### src/rtl/load_store_unit.sv
// Memory-access stage: turns ALU address + rt into a ready/req data-memory
// transaction with byte/halfword lane steering, load extension and core stall.
module load_store_unit #(
  parameter int TIMEOUT_CYCLES = 16
) (
  input  logic        i_clk,
  input  logic        i_rst,
  input  logic [31:0] i_ALUresult,
  input  logic [31:0] i_write_data,
  input  logic        i_MemRead,
  input  logic        i_MemWrite,
  input  logic [1:0]  i_size,
  input  logic        i_unsigned,
  output logic        o_stall,
  output logic [31:0] o_read_data,
  output logic        o_done,
  output logic        o_misaligned,
  output logic        o_bus_error,
  output logic        o_mem_req,
  output logic        o_mem_we,
  output logic [31:0] o_mem_addr,
  output logic [31:0] o_mem_wdata,
  output logic [3:0]  o_mem_be,
  input  logic        i_mem_ready,
  input  logic [31:0] i_mem_rdata
);

  localparam int DATA_W = 32;
  localparam int CNT_W  = (TIMEOUT_CYCLES > 1) ? $clog2(TIMEOUT_CYCLES + 1) : 1;
  localparam logic [CNT_W-1:0] CNT_LAST =
    CNT_W'((TIMEOUT_CYCLES == 0) ? 0 : TIMEOUT_CYCLES - 1);

  typedef enum logic [1:0] {IDLE, ACCESS, DONE} state_t;

  state_t              state, state_nxt;
  logic [CNT_W-1:0]    cnt;
  logic                err_q, mis_q;
  logic [DATA_W-1:0]   addr_q, wdata_q;
  logic [3:0]          be_q;
  logic [1:0]          size_q;
  logic                we_q, uns_q;
  logic                access, misaligned, launch, timeout_hit;

  function automatic logic [DATA_W-1:0] steer_wdata(input logic [1:0] sz,
                                                    input logic [DATA_W-1:0] rt);
    logic [DATA_W-1:0] r;
    case (sz)
      2'b00:   r = {4{rt[7:0]}};
      2'b01:   r = {2{rt[15:0]}};
      default: r = rt;
    endcase
    return r;
  endfunction

  function automatic logic [3:0] steer_be(input logic [1:0] sz, input logic [1:0] lane);
    logic [3:0] r;
    case (sz)
      2'b00:   r = 4'b0001 << lane;
      2'b01:   r = lane[1] ? 4'b1100 : 4'b0011;
      default: r = 4'b1111;
    endcase
    return r;
  endfunction

  function automatic logic [DATA_W-1:0] extend_load(input logic [1:0] sz, input logic uns,
                                                    input logic [1:0] lane,
                                                    input logic [DATA_W-1:0] rdata);
    logic [7:0]        b;
    logic [15:0]       h;
    logic [DATA_W-1:0] r;
    case (lane)
      2'd0:    b = rdata[7:0];
      2'd1:    b = rdata[15:8];
      2'd2:    b = rdata[23:16];
      default: b = rdata[31:24];
    endcase
    h = lane[1] ? rdata[31:16] : rdata[15:0];
    case (sz)
      2'b00:   r = uns ? {24'b0, b} : {{24{b[7]}}, b};
      2'b01:   r = uns ? {16'b0, h} : {{16{h[15]}}, h};
      default: r = rdata;
    endcase
    return r;
  endfunction

  assign access = i_MemRead | i_MemWrite;

  always_comb begin
    misaligned = 1'b0;
    case (i_size)
      2'b00:   misaligned = 1'b0;
      2'b01:   misaligned = i_ALUresult[0];
      default: misaligned = (i_ALUresult[1:0] != 2'b00);
    endcase
  end

  assign launch      = (state == IDLE) && access && !misaligned;
  assign timeout_hit = (TIMEOUT_CYCLES != 0) && (cnt == CNT_LAST);

  always_comb begin
    state_nxt = state;
    o_stall   = 1'b0;
    o_mem_req = 1'b0;
    case (state)
      IDLE: begin
        if (launch) begin
          state_nxt = ACCESS;
          o_stall   = 1'b1;
        end
      end
      ACCESS: begin
        o_stall   = 1'b1;
        o_mem_req = 1'b1;
        if (i_mem_ready || timeout_hit) state_nxt = DONE;
      end
      DONE:    state_nxt = IDLE;
      default: state_nxt = IDLE;
    endcase
  end

  // Request fields are visible only while the access is outstanding
  assign o_mem_we     = (state == ACCESS) && we_q;
  assign o_mem_addr   = (state == ACCESS) ? {addr_q[31:2], 2'b00} : '0;
  assign o_mem_wdata  = (state == ACCESS) ? wdata_q : '0;
  assign o_mem_be     = (state == ACCESS) ? be_q : 4'b0000;
  assign o_done       = (state == DONE) && !err_q;
  assign o_bus_error  = (state == DONE) && err_q;
  assign o_misaligned = mis_q;

  always_ff @(posedge i_clk) begin
    if (i_rst) begin
      state       <= IDLE;
      cnt         <= '0;
      err_q       <= 1'b0;
      mis_q       <= 1'b0;
      o_read_data <= '0;
    end else begin
      state <= state_nxt;
      mis_q <= (state == IDLE) && access && misaligned;
      if (state == ACCESS && !i_mem_ready) cnt <= cnt + 1'b1;
      else                                 cnt <= '0;
      if (state == ACCESS) err_q <= !i_mem_ready && timeout_hit;
      if (state == ACCESS && i_mem_ready && !we_q)
        o_read_data <= extend_load(size_q, uns_q, addr_q[1:0], i_mem_rdata);
    end
  end

  always_ff @(posedge i_clk) begin
    if (launch) begin
      addr_q  <= i_ALUresult;
      size_q  <= i_size;
      uns_q   <= i_unsigned;
      we_q    <= i_MemWrite;
      wdata_q <= steer_wdata(i_size, i_write_data);
      be_q    <= i_MemWrite ? steer_be(i_size, i_ALUresult[1:0]) : 4'b1111;
    end
  end

endmodule

### config.mk
export PLATFORM = asap7
export DESIGN_NAME = load_store_unit
export DESIGN_NICKNAME = d
export VERILOG_FILES = /design/src/rtl/load_store_unit.sv
export SDC_FILE = /design/constraint.sdc
export NUM_CORES = 1
export LEC_CHECK = 0
export ABC_AREA = 1
export BUFFER_PORTS_ARGS = -buffer_cell BUFx2_ASAP7_75t_R
export CORE_ASPECT_RATIO = 0.5
export CORE_UTILIZATION = 37
export CORNER = BC
export CTS_CLUSTER_DIAMETER = 50
export DETAILED_ROUTE_END_ITERATION = 12
export PLACE_DENSITY = 0.62
export SLEW_MARGIN = 10
export SYNTH_ARGS = -nofsm -noshare
export SYNTH_HDL_FRONTEND = slang
export SYNTH_SLANG_ARGS = --single-unit
### constraint.sdc
# times in ps, capacitances in fF
create_clock -name i_clk -period 371 [get_ports i_clk]
set_input_delay 111.3 -clock i_clk [delete_from_list [all_inputs] [get_ports i_clk]]
set_output_delay 111.3 -clock i_clk [all_outputs]
set_load 2 [all_outputs]
==> results.md, run 1 <==
* Max VDD drop at 9.53 mV
* Netlist cell types at 25
* Fin cells at 1,065
* GPL Wtd Cong at 0.534
* TritonCTS Sinks at 113
* Hold slack at 45.4 ps
* Core area at 237 um2
* DRT iter0 DRCs at 133
* IO Port Bufs at 207
* Critical Path AT at 234 ps
* Worst min path class: flop to flop
* Via-per-instance ratio at 6.69
* All-Layer GR Usage at 8.71%
* Via count at 7,120
* Row Count at 40
* Vias in the first global route at 6,997
* Dominant synthesized flop cell: DFFHQNx1
* Top post-synthesis cells by count: 140 x INVx1, 113 x DFFHQNx1, 89 x AO21x1
* Area contributors post-synth: DFFHQNx1 37%, AO21x1 8.7%, AND3x1 8.1%, AOI21x1 7.8%, NOR2x1 7.1%
* Max_cap viols at 0
* Final-report max-slew violation count at 0
* TritonCTS clock tree: built
* Worst setup path start: state[0]
* #FFs+latches synth at 113
* Placed cells at 1,033
* Pin count of the biggest net entering global routing at 126
* # resized after CTS at 0
* Synth top area share at 36.6%
* CTS Buf Count at 17
* Async SR Flop Fraction at 0%
* Die height at 13.0 um
* CTS Buffer Depth at 2
* Filler cells at 1,262
* Post-route ant nets at 0
* Worst R2R Start: state[1]
* Clock Skew at 4.44 ps
* Global-route wire length before repair at 3.43 mm
* Count leader, synth: INVx1
* Hold-fix buffers, CTS at 0
* Clk slew on worst S/H paths at 9 ps
* M4 Routed Length at 146 um
* Post-DP HPWL at 1.63 mm
* Post-route DRC violation count at 0
* Sequential fraction of the synthesis area at 36.6%
* I/O Pins at 210
* Wire per inst at 2.08 um
* Dominant cell type by area after synthesis: DFFHQNx1
* Mapped cell area at 90.0 um2
* Worst-skew pair later-pin latency at 57 ps
* Pwr dens at 16,800 mW/mm2
* Final setup viols at 0
* GR Overflow Total at 0
* Syn_area_per_cell at 0.114 um2
* NumNets Final at 1,076
* Data required, critical path at 260 ps
* Leakage at 68.6 nW
* WL M3 at 994 um
* Worst slew margin at 38.3%
* Critical path fanouts, max at 70
* Setup_tns at 0 ps
* Status: completed
* Inserted Diodes at 0
* Fraction of final layout cells sized beyond drive strength 1 at 34.2%
* M2 WL at 903 um
* Final period util at 93.0%
* Crit path kind: flop to output pin
* Fmax at 2900 MHz
* Synth Warn # at 1
* Worst Hold Launch: wdata_q[30]
* Startpoint types: flop
* Die area at 313 um2
* Drt first pass iters at 2
* Starting Density at 37.9%
* Root Buffer: BUFx8
* Post-CTS setup buffers at 0
* Fin. Hold Viols at 0
* Slew @ Worst Pin at 198 ps
* H-tree Lvls at 4
* Die width at 24.1 um
* RSZ-0062 raised after global routing: false
* Mapped Cells at 788
* Area Growth Syn to Fin at 23.7%
* CP Capture Type: output pin
* Total wire length at 2.21 mm
* Fin crit period at 345 ps
[cell families (layout without fill, tap and decap cells)]
logic type             after synthesis  after routing  synth area share [%]
buffers and inverters              198            394                  11.9
AND/OR/NAND/NOR                    239            239                  23.7
XOR/XNOR                             1              1                 0.178
AO/OA/AOI/OAI                      236            236                  27.6
flip-flops                         113            113                  36.6
other                                1              2                0.0486
[power by group]
group	leakage, nW	switching [mW]	internal [mW]	total [mW]
Combinational	44.0	0.273	0.211	0.484
Sequential	17.8	0.0492	0.592	0.641
Clock	6.76	0.229	0.512	0.741
Total	68.6	0.551	1.32	1.87
[per-stage QoR]
step / power [mW] / area (um2) / worst slack [ps] / util (%)
after floorplan: 1.04 / 90.0 / 29.1 / -
after global placement: 1.13 / 104 / 15.8 / 43.9
after detailed placement: 1.14 / 104 / 11.3 / 43.9
after CTS: 1.88 / 111 / 35.1 / 46.9
after global routing: 1.92 / 111 / 22.1 / 46.9
final: 1.87 / 111 / 25.9 / 46.9
[critical path, cell delays in order, from the launching register on]
cell and delay, ps:
DFFHQNx1 49, INVx1 14, BUFx6f 21, AND3x1 33
BUFx2 16
[flip-flops by register name (all words and copies together) (netlist names)]
register and cells:
wdata_q 32, addr_q 32, be_q 4, o_read_data 32
o_misaligned 1, we_q 1, uns_q 1, cnt 5
err_q 1, size_q 2, state 2
[routing by layer]
metal	vias up	global-route usage [%]	part of all wire, %
M1	2886	-	-
M2	3658	19.3	41
M3	395	16.6	45
M4	181	2.62	6.6
M5	0	4.36	7.5
M6	0	0	0
M7	-	0	0
[layout by cell type, fill, tap and decap left out]
cell type    n
OAI22x1      1
AND2x2      21
BUFx12       3
BUFx6f       2
BUFx8        1
NAND3x1      2
TIELOx1      2
AOI211x1     7
OA211x2     12
AOI21x1     60
BUFx2      213
OAI21x1     21
DFFHQNx1   112
NOR2x1      73
AO22x1       3
INVx3        4
BUFx4f       4
INVx1      140
NAND2x1     55
AO21x1      89
NOR2x2       4
AND2x4       1
INVx2        2
BUFx3        9
BUFx16f     16
AND3x1      83
DFFHQNx2     1
OA21x2      43
XOR2x2       1
[area by class of cell]
| class | count | area (um2) | share of cell area (%) |
|---|---|---|---|
| sequential | 113 | 33.0 | 29.6 |
| tap | 80 | 2.33 | 2.10 |
| tie | 2 | 0.0875 | 0.0786 |
| timing repair buffer | 218 | 16.2 | 14.5 |
| multi-input combinational | 476 | 46.3 | 41.6 |
| clock buffer | 30 | 6.91 | 6.21 |
| clock inverter | 2 | 0.146 | 0.131 |
| inverter | 144 | 6.39 | 5.74 |
[path summary, 6_finish.rpt]
| path | slack, ps | end | cells past startpoint |
|---|---|---|---|
| worst min register to register | 45 | wdata_q[30] | 3 |
| worst max-delay path | 26 | o_mem_addr[11] | 4 |
| worst min-delay path | 45 | wdata_q[30] | 3 |
| worst max register to register | 77 | wdata_q[20] | 7 |
Power figures use the tool's default switching activity.
==> run 2: changes to the inputs <==
--- a/config.mk
+++ b/config.mk
@@ -7,4 +7,5 @@
 export LEC_CHECK = 0
 export ABC_AREA = 1
+export ABC_CLOCK_PERIOD_IN_PS = 371
 export BUFFER_PORTS_ARGS = -buffer_cell BUFx2_ASAP7_75t_R
 export CORE_ASPECT_RATIO = 0.5
--- a/constraint.sdc
+++ b/constraint.sdc
@@ -3,3 +3,3 @@
 set_input_delay 111.3 -clock i_clk [delete_from_list [all_inputs] [get_ports i_clk]]
 set_output_delay 111.3 -clock i_clk [all_outputs]
-set_load 2 [all_outputs]
+set_load 5 [all_outputs]
==> run 2 against run 1 <==
Final cell count about the same. Non-clock buffer count shrank 1. Cell area up 0.79%. Utilization increased by 0.37 points. Clock power grew 11%. Maximum frequency grew 1.5%. Global-route usage is essentially flat. Worst setup slack gained 5.2 ps. Critical path depth is the same. Clock-buffer cell count decreased by 2. Critical path type unchanged. Largest power group unchanged.
==> results.md, run 2 (synthesized netlist as in run 1, its figures left out) <==
* Startpoint types: flop (unchanged)
* Filler cells at 1,241 (was 1,262)
* Die area at 313 um2 (unchanged)
* Clock share of power at 41.5% (was 39.7%)
* Place WS at 14.8 ps (was 11.3 ps)
* NumNets Final at 1,075 (was 1,076)
* Flop pwr share at 32.2% (was 34.3%)
* Starting Density at 37.9% (unchanged)
* GPL Wtd Cong at 0.535 (was 0.534)
* Max_cap viols at 0 (unchanged)
* Data required, critical path at 260 ps (about the same)
* Wire per inst at 2.10 um (was 2.08 um)
* Post-route ant nets at 0 (unchanged)
* Clk slew on worst S/H paths at 9 ps (about the same)
* All-Layer GR Usage at 8.73% (was 8.71%)
* Worst slew margin at 32.2% (was 38.3%)
* Critical Path AT at 229 ps (was 234 ps)
* TritonCTS clock tree: built (unchanged)
* Row Count at 40 (unchanged)
* Vias in the first global route at 6,915 (was 6,997)
* Pint at 1.39 mW (was 1.32 mW)
* Gate power share at 26.3% (was 25.9%)
* Total wire length at 2.23 mm (was 2.21 mm)
* Net Switching at 0.594 mW (was 0.551 mW)
* Drt first pass iters at 4 (was 2)
* Via-per-instance ratio at 6.78 (was 6.69)
* Highest routed layer: M5 (unchanged)
* Setup_tns at 0 ps (unchanged)
* Sw Share at 30.0% (was 29.5%)
* Pin count of the biggest net entering global routing at 126 (unchanged)
* Critical path fanouts, max at 70 (unchanged)
* M2 WL at 913 um (was 903 um)
* Pwr dens at 17,700 mW/mm2 (was 16,800 mW/mm2)
* Root Buffer: BUFx8 (unchanged)
* Area Growth Syn to Fin at 24.7% (was 23.7%)
* Fin crit period at 340 ps (was 345 ps)
* CTS Buffer Depth at 2 (unchanged)
* Worst min path class: flop to flop (unchanged)
* Post-DP HPWL at 1.63 mm (about the same)
* CTS Buf Count at 17 (unchanged)
* Regs by FF count: addr_q: 32 flops, o_read_data: 32 flops, wdata_q: 32 flops (unchanged)
* Fmax at 2940 MHz (was 2900 MHz)
* M4 Routed Length at 151 um (was 146 um)
* Fin. Hold Viols at 0 (unchanged)
* Leakage at 69.7 nW (was 68.6 nW)
* I/O Pins at 210 (unchanged)
* Core area at 237 um2 (unchanged)
* Worst-skew pair later-pin latency at 56 ps (was 57 ps)
* RSZ-0062 raised after global routing: false (unchanged)
* H-tree Lvls at 4 (unchanged)
* CP Capture Type: output pin (unchanged)
* DRT iter0 DRCs at 98 (was 133)
* GR Overflow Total at 0 (unchanged)
* Slew @ Worst Pin at 217 ps (was 198 ps)
* Global-route wire length before repair at 3.44 mm (was 3.43 mm)
* Max VDD drop at 7.07 mV (was 9.53 mV)
* Final setup viols at 0 (unchanged)
* WL M3 at 1.00 mm (was 994 um)
* Placed Area at 104 um2 (about the same)
* Via count at 7,218 (was 7,120)
* Final period util at 91.6% (was 93.0%)
* Post-route cell area at 112 um2 (was 111 um2)
* Hold-fix buffers, CTS at 0 (unchanged)
* Die width at 24.1 um (unchanged)
* Commonest cells after routing, fill and taps aside: 207 x BUFx2, 140 x INVx1, 112 x DFFHQNx1 (was 213 x BUFx2, 140 x INVx1, 112 x DFFHQNx1)
* Inserted Diodes at 0 (unchanged)
* Clock Skew at 3.37 ps (was 4.44 ps)
* TritonCTS Sinks at 113 (unchanged)
* # resized after CTS at 0 (unchanged)
* Commonest non-fill, non-tap cell in the layout: BUFx2 (unchanged)
* Status: completed (unchanged)
* Die height at 13.0 um (unchanged)
* Post-route DRC violation count at 0 (unchanged)
* Final-report max-slew violation count at 0 (unchanged)
* Hold slack at 45.0 ps (was 45.4 ps)
* Crit path kind: flop to output pin (unchanged)
* Final WS setup at 31.1 ps (was 25.9 ps)
* Post-CTS setup buffers at 0 (unchanged)
* Fraction of final layout cells sized beyond drive strength 1 at 34.1% (was 34.2%)
* IO Port Bufs at 207 (unchanged)
## run 2: final timing paths
check / cells after the start / start / slack, ps / end
setup / recovery: 4 / state[0] / 31 / o_mem_be[1]
hold / removal: 1 / cnt[0] / 45 / cnt[0]
setup reg to reg: 7 / state[0] / 110 / wdata_q[21]
hold reg to reg: 1 / cnt[0] / 45 / cnt[0]
## run 2: metrics by stage
| stage | total power, mW | utilization (%) | instances |
|---|---|---|---|
| floorplan | 1.08 | - | 789 |
| global placement | 1.17 | 43.9 | 1032 |
| detailed placement | 1.17 | 43.9 | 1032 |
| CTS | 1.99 | 47.3 | 1064 |
| global route | 2.04 | 47.3 | 1064 |
| finish | 1.98 | 47.3 | 1064 |
## run 2: layout make-up
type | count | area (um2) | share of cell area (%)
clock buffer | 28 | 7.61 | 6.79
tie | 2 | 0.0875 | 0.0780
timing repair buffer | 217 | 16.2 | 14.4
tap | 80 | 2.33 | 2.08
inverter | 144 | 6.39 | 5.69
sequential | 113 | 33.0 | 29.4
clock inverter | 4 | 0.292 | 0.260
multi-input combinational | 476 | 46.3 | 41.3
## run 2: routing by layer
layer / vias up / GRT usage, %
M1: 2884 / -
M3: 364 / 16.4
M6: 0 / 0
M4: 175 / 2.82
M5: 0 / 4.55
M7: - / 0
M2: 3795 / 19.3
## run 2: power by group through the flow
stage                     clock, mW  sequential (mW)  combinational, mW
after floorplan                   0            0.646              0.431
after CTS                     0.833            0.639              0.522
after detailed placement          0            0.650              0.521
after global placement            0            0.649              0.518
final                         0.824            0.638              0.522
after global routing          0.851            0.642              0.546
## run 2: worst max-delay path: stages (launching register included)
cell	delay (ps)
DFFHQNx1	50
INVx1	14
BUFx6f	21
AND3x1	35
BUFx2	22
==> run 3: changes to the inputs <==
Settings changed: RECOVER_POWER set to 50.
==> run 3 against run 2 <==
Flip-flop and latch count stayed put. Sequential power hardly changed. Cell area is 0.13% lower. Worst setup slack better by 0.055 ps. Highest routed layer unchanged. Clock power hardly changed. Clock-buffer cell count stayed put. Worst hold slack stayed put. Register-to-register slack worse by 70 ps. Maximum frequency hardly changed. Largest cell class unchanged.
==> results.md, run 3 (synthesized netlist as in run 1, its figures left out) <==
* Startpoint types: flop (unchanged)
* Post-route DRC violation count at 0 (unchanged)
* Clk slew on worst S/H paths at 9 ps (about the same)
* NumNets Final at 1,075 (unchanged)
* TritonCTS clock tree: built (unchanged)
* Fin. Hold Viols at 0 (unchanged)
* Reg-to-reg setup timing slack at 39 ps (was 110 ps)
* Critical Path, Cell by Cell: INVx1, BUFx6f, AND3x1, BUFx2 (unchanged)
* Clock Skew at 3.37 ps (about the same)
* Die area at 313 um2 (unchanged)
* Setup_tns at 0 ps (unchanged)
* CTS Buffer Depth at 2 (unchanged)
* Post-route ant nets at 0 (unchanged)
* Total wire length at 2.23 mm (about the same)
* Drt first pass iters at 4 (unchanged)
* GPL Wtd Cong at 0.535 (unchanged)
* Max_cap viols at 0 (unchanged)
* Max VDD drop at 7.07 mV (about the same)
* Net Switching at 0.594 mW (about the same)
* Critical path fanouts, max at 70 (unchanged)
* Commonest non-fill, non-tap cell in the layout: BUFx2 (unchanged)
* Final WS setup at 31.1 ps (about the same)
* Pin count of the biggest net entering global routing at 126 (unchanged)
* RSZ-0062 raised after global routing: false (unchanged)
* Area Growth Syn to Fin at 24.5% (was 24.7%)
* Slew @ Worst Pin at 217 ps (about the same)
* Post-CTS setup buffers at 0 (unchanged)
* Gate power share at 26.3% (about the same)
* # resized after CTS at 0 (unchanged)
* Sw Share at 29.9% (was 30.0%)
* Clock share of power at 41.5% (about the same)
* Reg2reg path depth at 8 (was 7)
* Die width at 24.1 um (unchanged)
* Row Count at 40 (unchanged)
* Vias in the first global route at 6,915 (unchanged)
* Worst min path class: flop to flop (unchanged)
* Pint at 1.39 mW (about the same)
* Wire per inst at 2.10 um (about the same)
* Fin crit period at 340 ps (about the same)
* DRT iter0 DRCs at 97 (was 98)
* Via-per-instance ratio at 6.78 (about the same)
* Final-report max-slew violation count at 0 (unchanged)
* TritonCTS Sinks at 113 (unchanged)
* Via count at 7,211 (was 7,218)
* Worst Hold Launch: cnt[0] (unchanged)
* All-Layer GR Usage at 8.73% (unchanged)
* Worst-skew pair later-pin latency at 56 ps (about the same)
* Slowest cell on the critical path: DFFHQNx1 (unchanged)
* Commonest cells after routing, fill and taps aside: 208 x BUFx2, 141 x INVx1, 112 x DFFHQNx1 (was 207 x BUFx2, 140 x INVx1, 112 x DFFHQNx1)
* Flop pwr share at 32.2% (about the same)
* Regs by FF count: addr_q: 32 flops, o_read_data: 32 flops, wdata_q: 32 flops (unchanged)
* Global-route wire length before repair at 3.44 mm (unchanged)
* Final period util at 91.6% (about the same)
* Fraction of final layout cells sized beyond drive strength 1 at 33.9% (was 34.1%)
* Final setup viols at 0 (unchanged)
* Die height at 13.0 um (unchanged)
* Hold Path Sink: cnt[0] (unchanged)
* Fmax at 2940 MHz (about the same)
* Place WS at 14.8 ps (unchanged)
* Core area at 237 um2 (unchanged)
* GR Overflow Total at 0 (unchanged)
* Post-DP HPWL at 1.63 mm (unchanged)
* Worst slew margin at 32.2% (about the same)
* Data required, critical path at 260 ps (about the same)
* Final Power at 1.98 mW (about the same)
* I/O Pins at 210 (unchanged)
* Crit path largest cell delay at 50 ps (about the same)
* Crit path kind: flop to output pin (unchanged)
* Critical Path AT at 229 ps (about the same)
* Pwr dens at 17,700 mW/mm2 (about the same)
* Worst R2R Start: state[1] (was state[0])
* Inserted Diodes at 0 (unchanged)
* Status: completed (unchanged)
* Worst r2r dst: o_read_data[7] (was wdata_q[21])
* CP Capture Type: output pin (unchanged)
* Hold Path Depth at 1 (unchanged)
* CTS Buf Count at 17 (unchanged)
* Hold-fix buffers, CTS at 0 (unchanged)
* H-tree Lvls at 4 (unchanged)
* Leakage at 69.4 nW (was 69.7 nW)
* Root Buffer: BUFx8 (unchanged)
* IO Port Bufs at 207 (unchanged)
* Starting Density at 37.9% (unchanged)
run 3: final cells by class:
class | instances | area (um2)
clock buffer | 28 | 7.61
sequential | 113 | 33.0
fill | 1243 | 125
tap | 80 | 2.33
clock inverter | 4 | 0.292
inverter | 144 | 6.37
multi-input combinational | 476 | 46.2
timing repair buffer | 217 | 16.1
tie | 2 | 0.0875
run 3: how the worst max path moves through the flow:
stage	cells after the start	slack, ps	startpoint	to
2_1_floorplan	6	22	i_size[1]	o_stall
3_3_place_gp	8	16	i_size[1]	wdata_q[20]
3_5_place_dp	8	15	i_size[1]	wdata_q[21]
4_1_cts	4	40	state[0]	o_mem_be[1]
5_1_grt	8	19	state[1]	o_read_data[7]
6_report	4	31	state[0]	o_mem_be[1]
run 3: stage by stage:
stage | cell area [um2] | hold slack, ps | instances | util (%)
2_1_floorplan | 90.0 | 42.8 | 789 | -
3_3_place_gp | 104 | 44.1 | 1032 | 43.9
3_5_place_dp | 104 | 44.0 | 1032 | 43.9
4_1_cts | 112 | 45.5 | 1064 | 47.3
5_1_grt | 112 | 46.5 | 1064 | 47.2
6_report | 112 | 45.0 | 1064 | 47.2
run 3: power by group through the flow:
| stage | combinational, mW | clock, mW | sequential [mW] |
|---|---|---|---|
| 2_1_floorplan | 0.431 | 0 | 0.646 |
| 6_report | 0.522 | 0.824 | 0.638 |
| 3_3_place_gp | 0.518 | 0 | 0.649 |
| 3_5_place_dp | 0.521 | 0 | 0.650 |
| 5_1_grt | 0.547 | 0.851 | 0.642 |
| 4_1_cts | 0.522 | 0.833 | 0.639 |
run 3: routing by layer:
metal / vias to the layer above / GRT usage, % / routed length, um
M1: 2884 / - / -
M2: 3786 / 19.3 / 912
M3: 366 / 16.4 / 1000
M4: 175 / 2.82 / 151
M5: 0 / 4.55 / 166
M6: 0 / 0 / 0
M7: - / 0 / 0
run 3: critical path: cells and delay by family, from the launching register on:
family	cells	cell delay [ps]
AND/OR/NAND/NOR	1	35
buffers and inverters	3	58
flip-flops	1	50
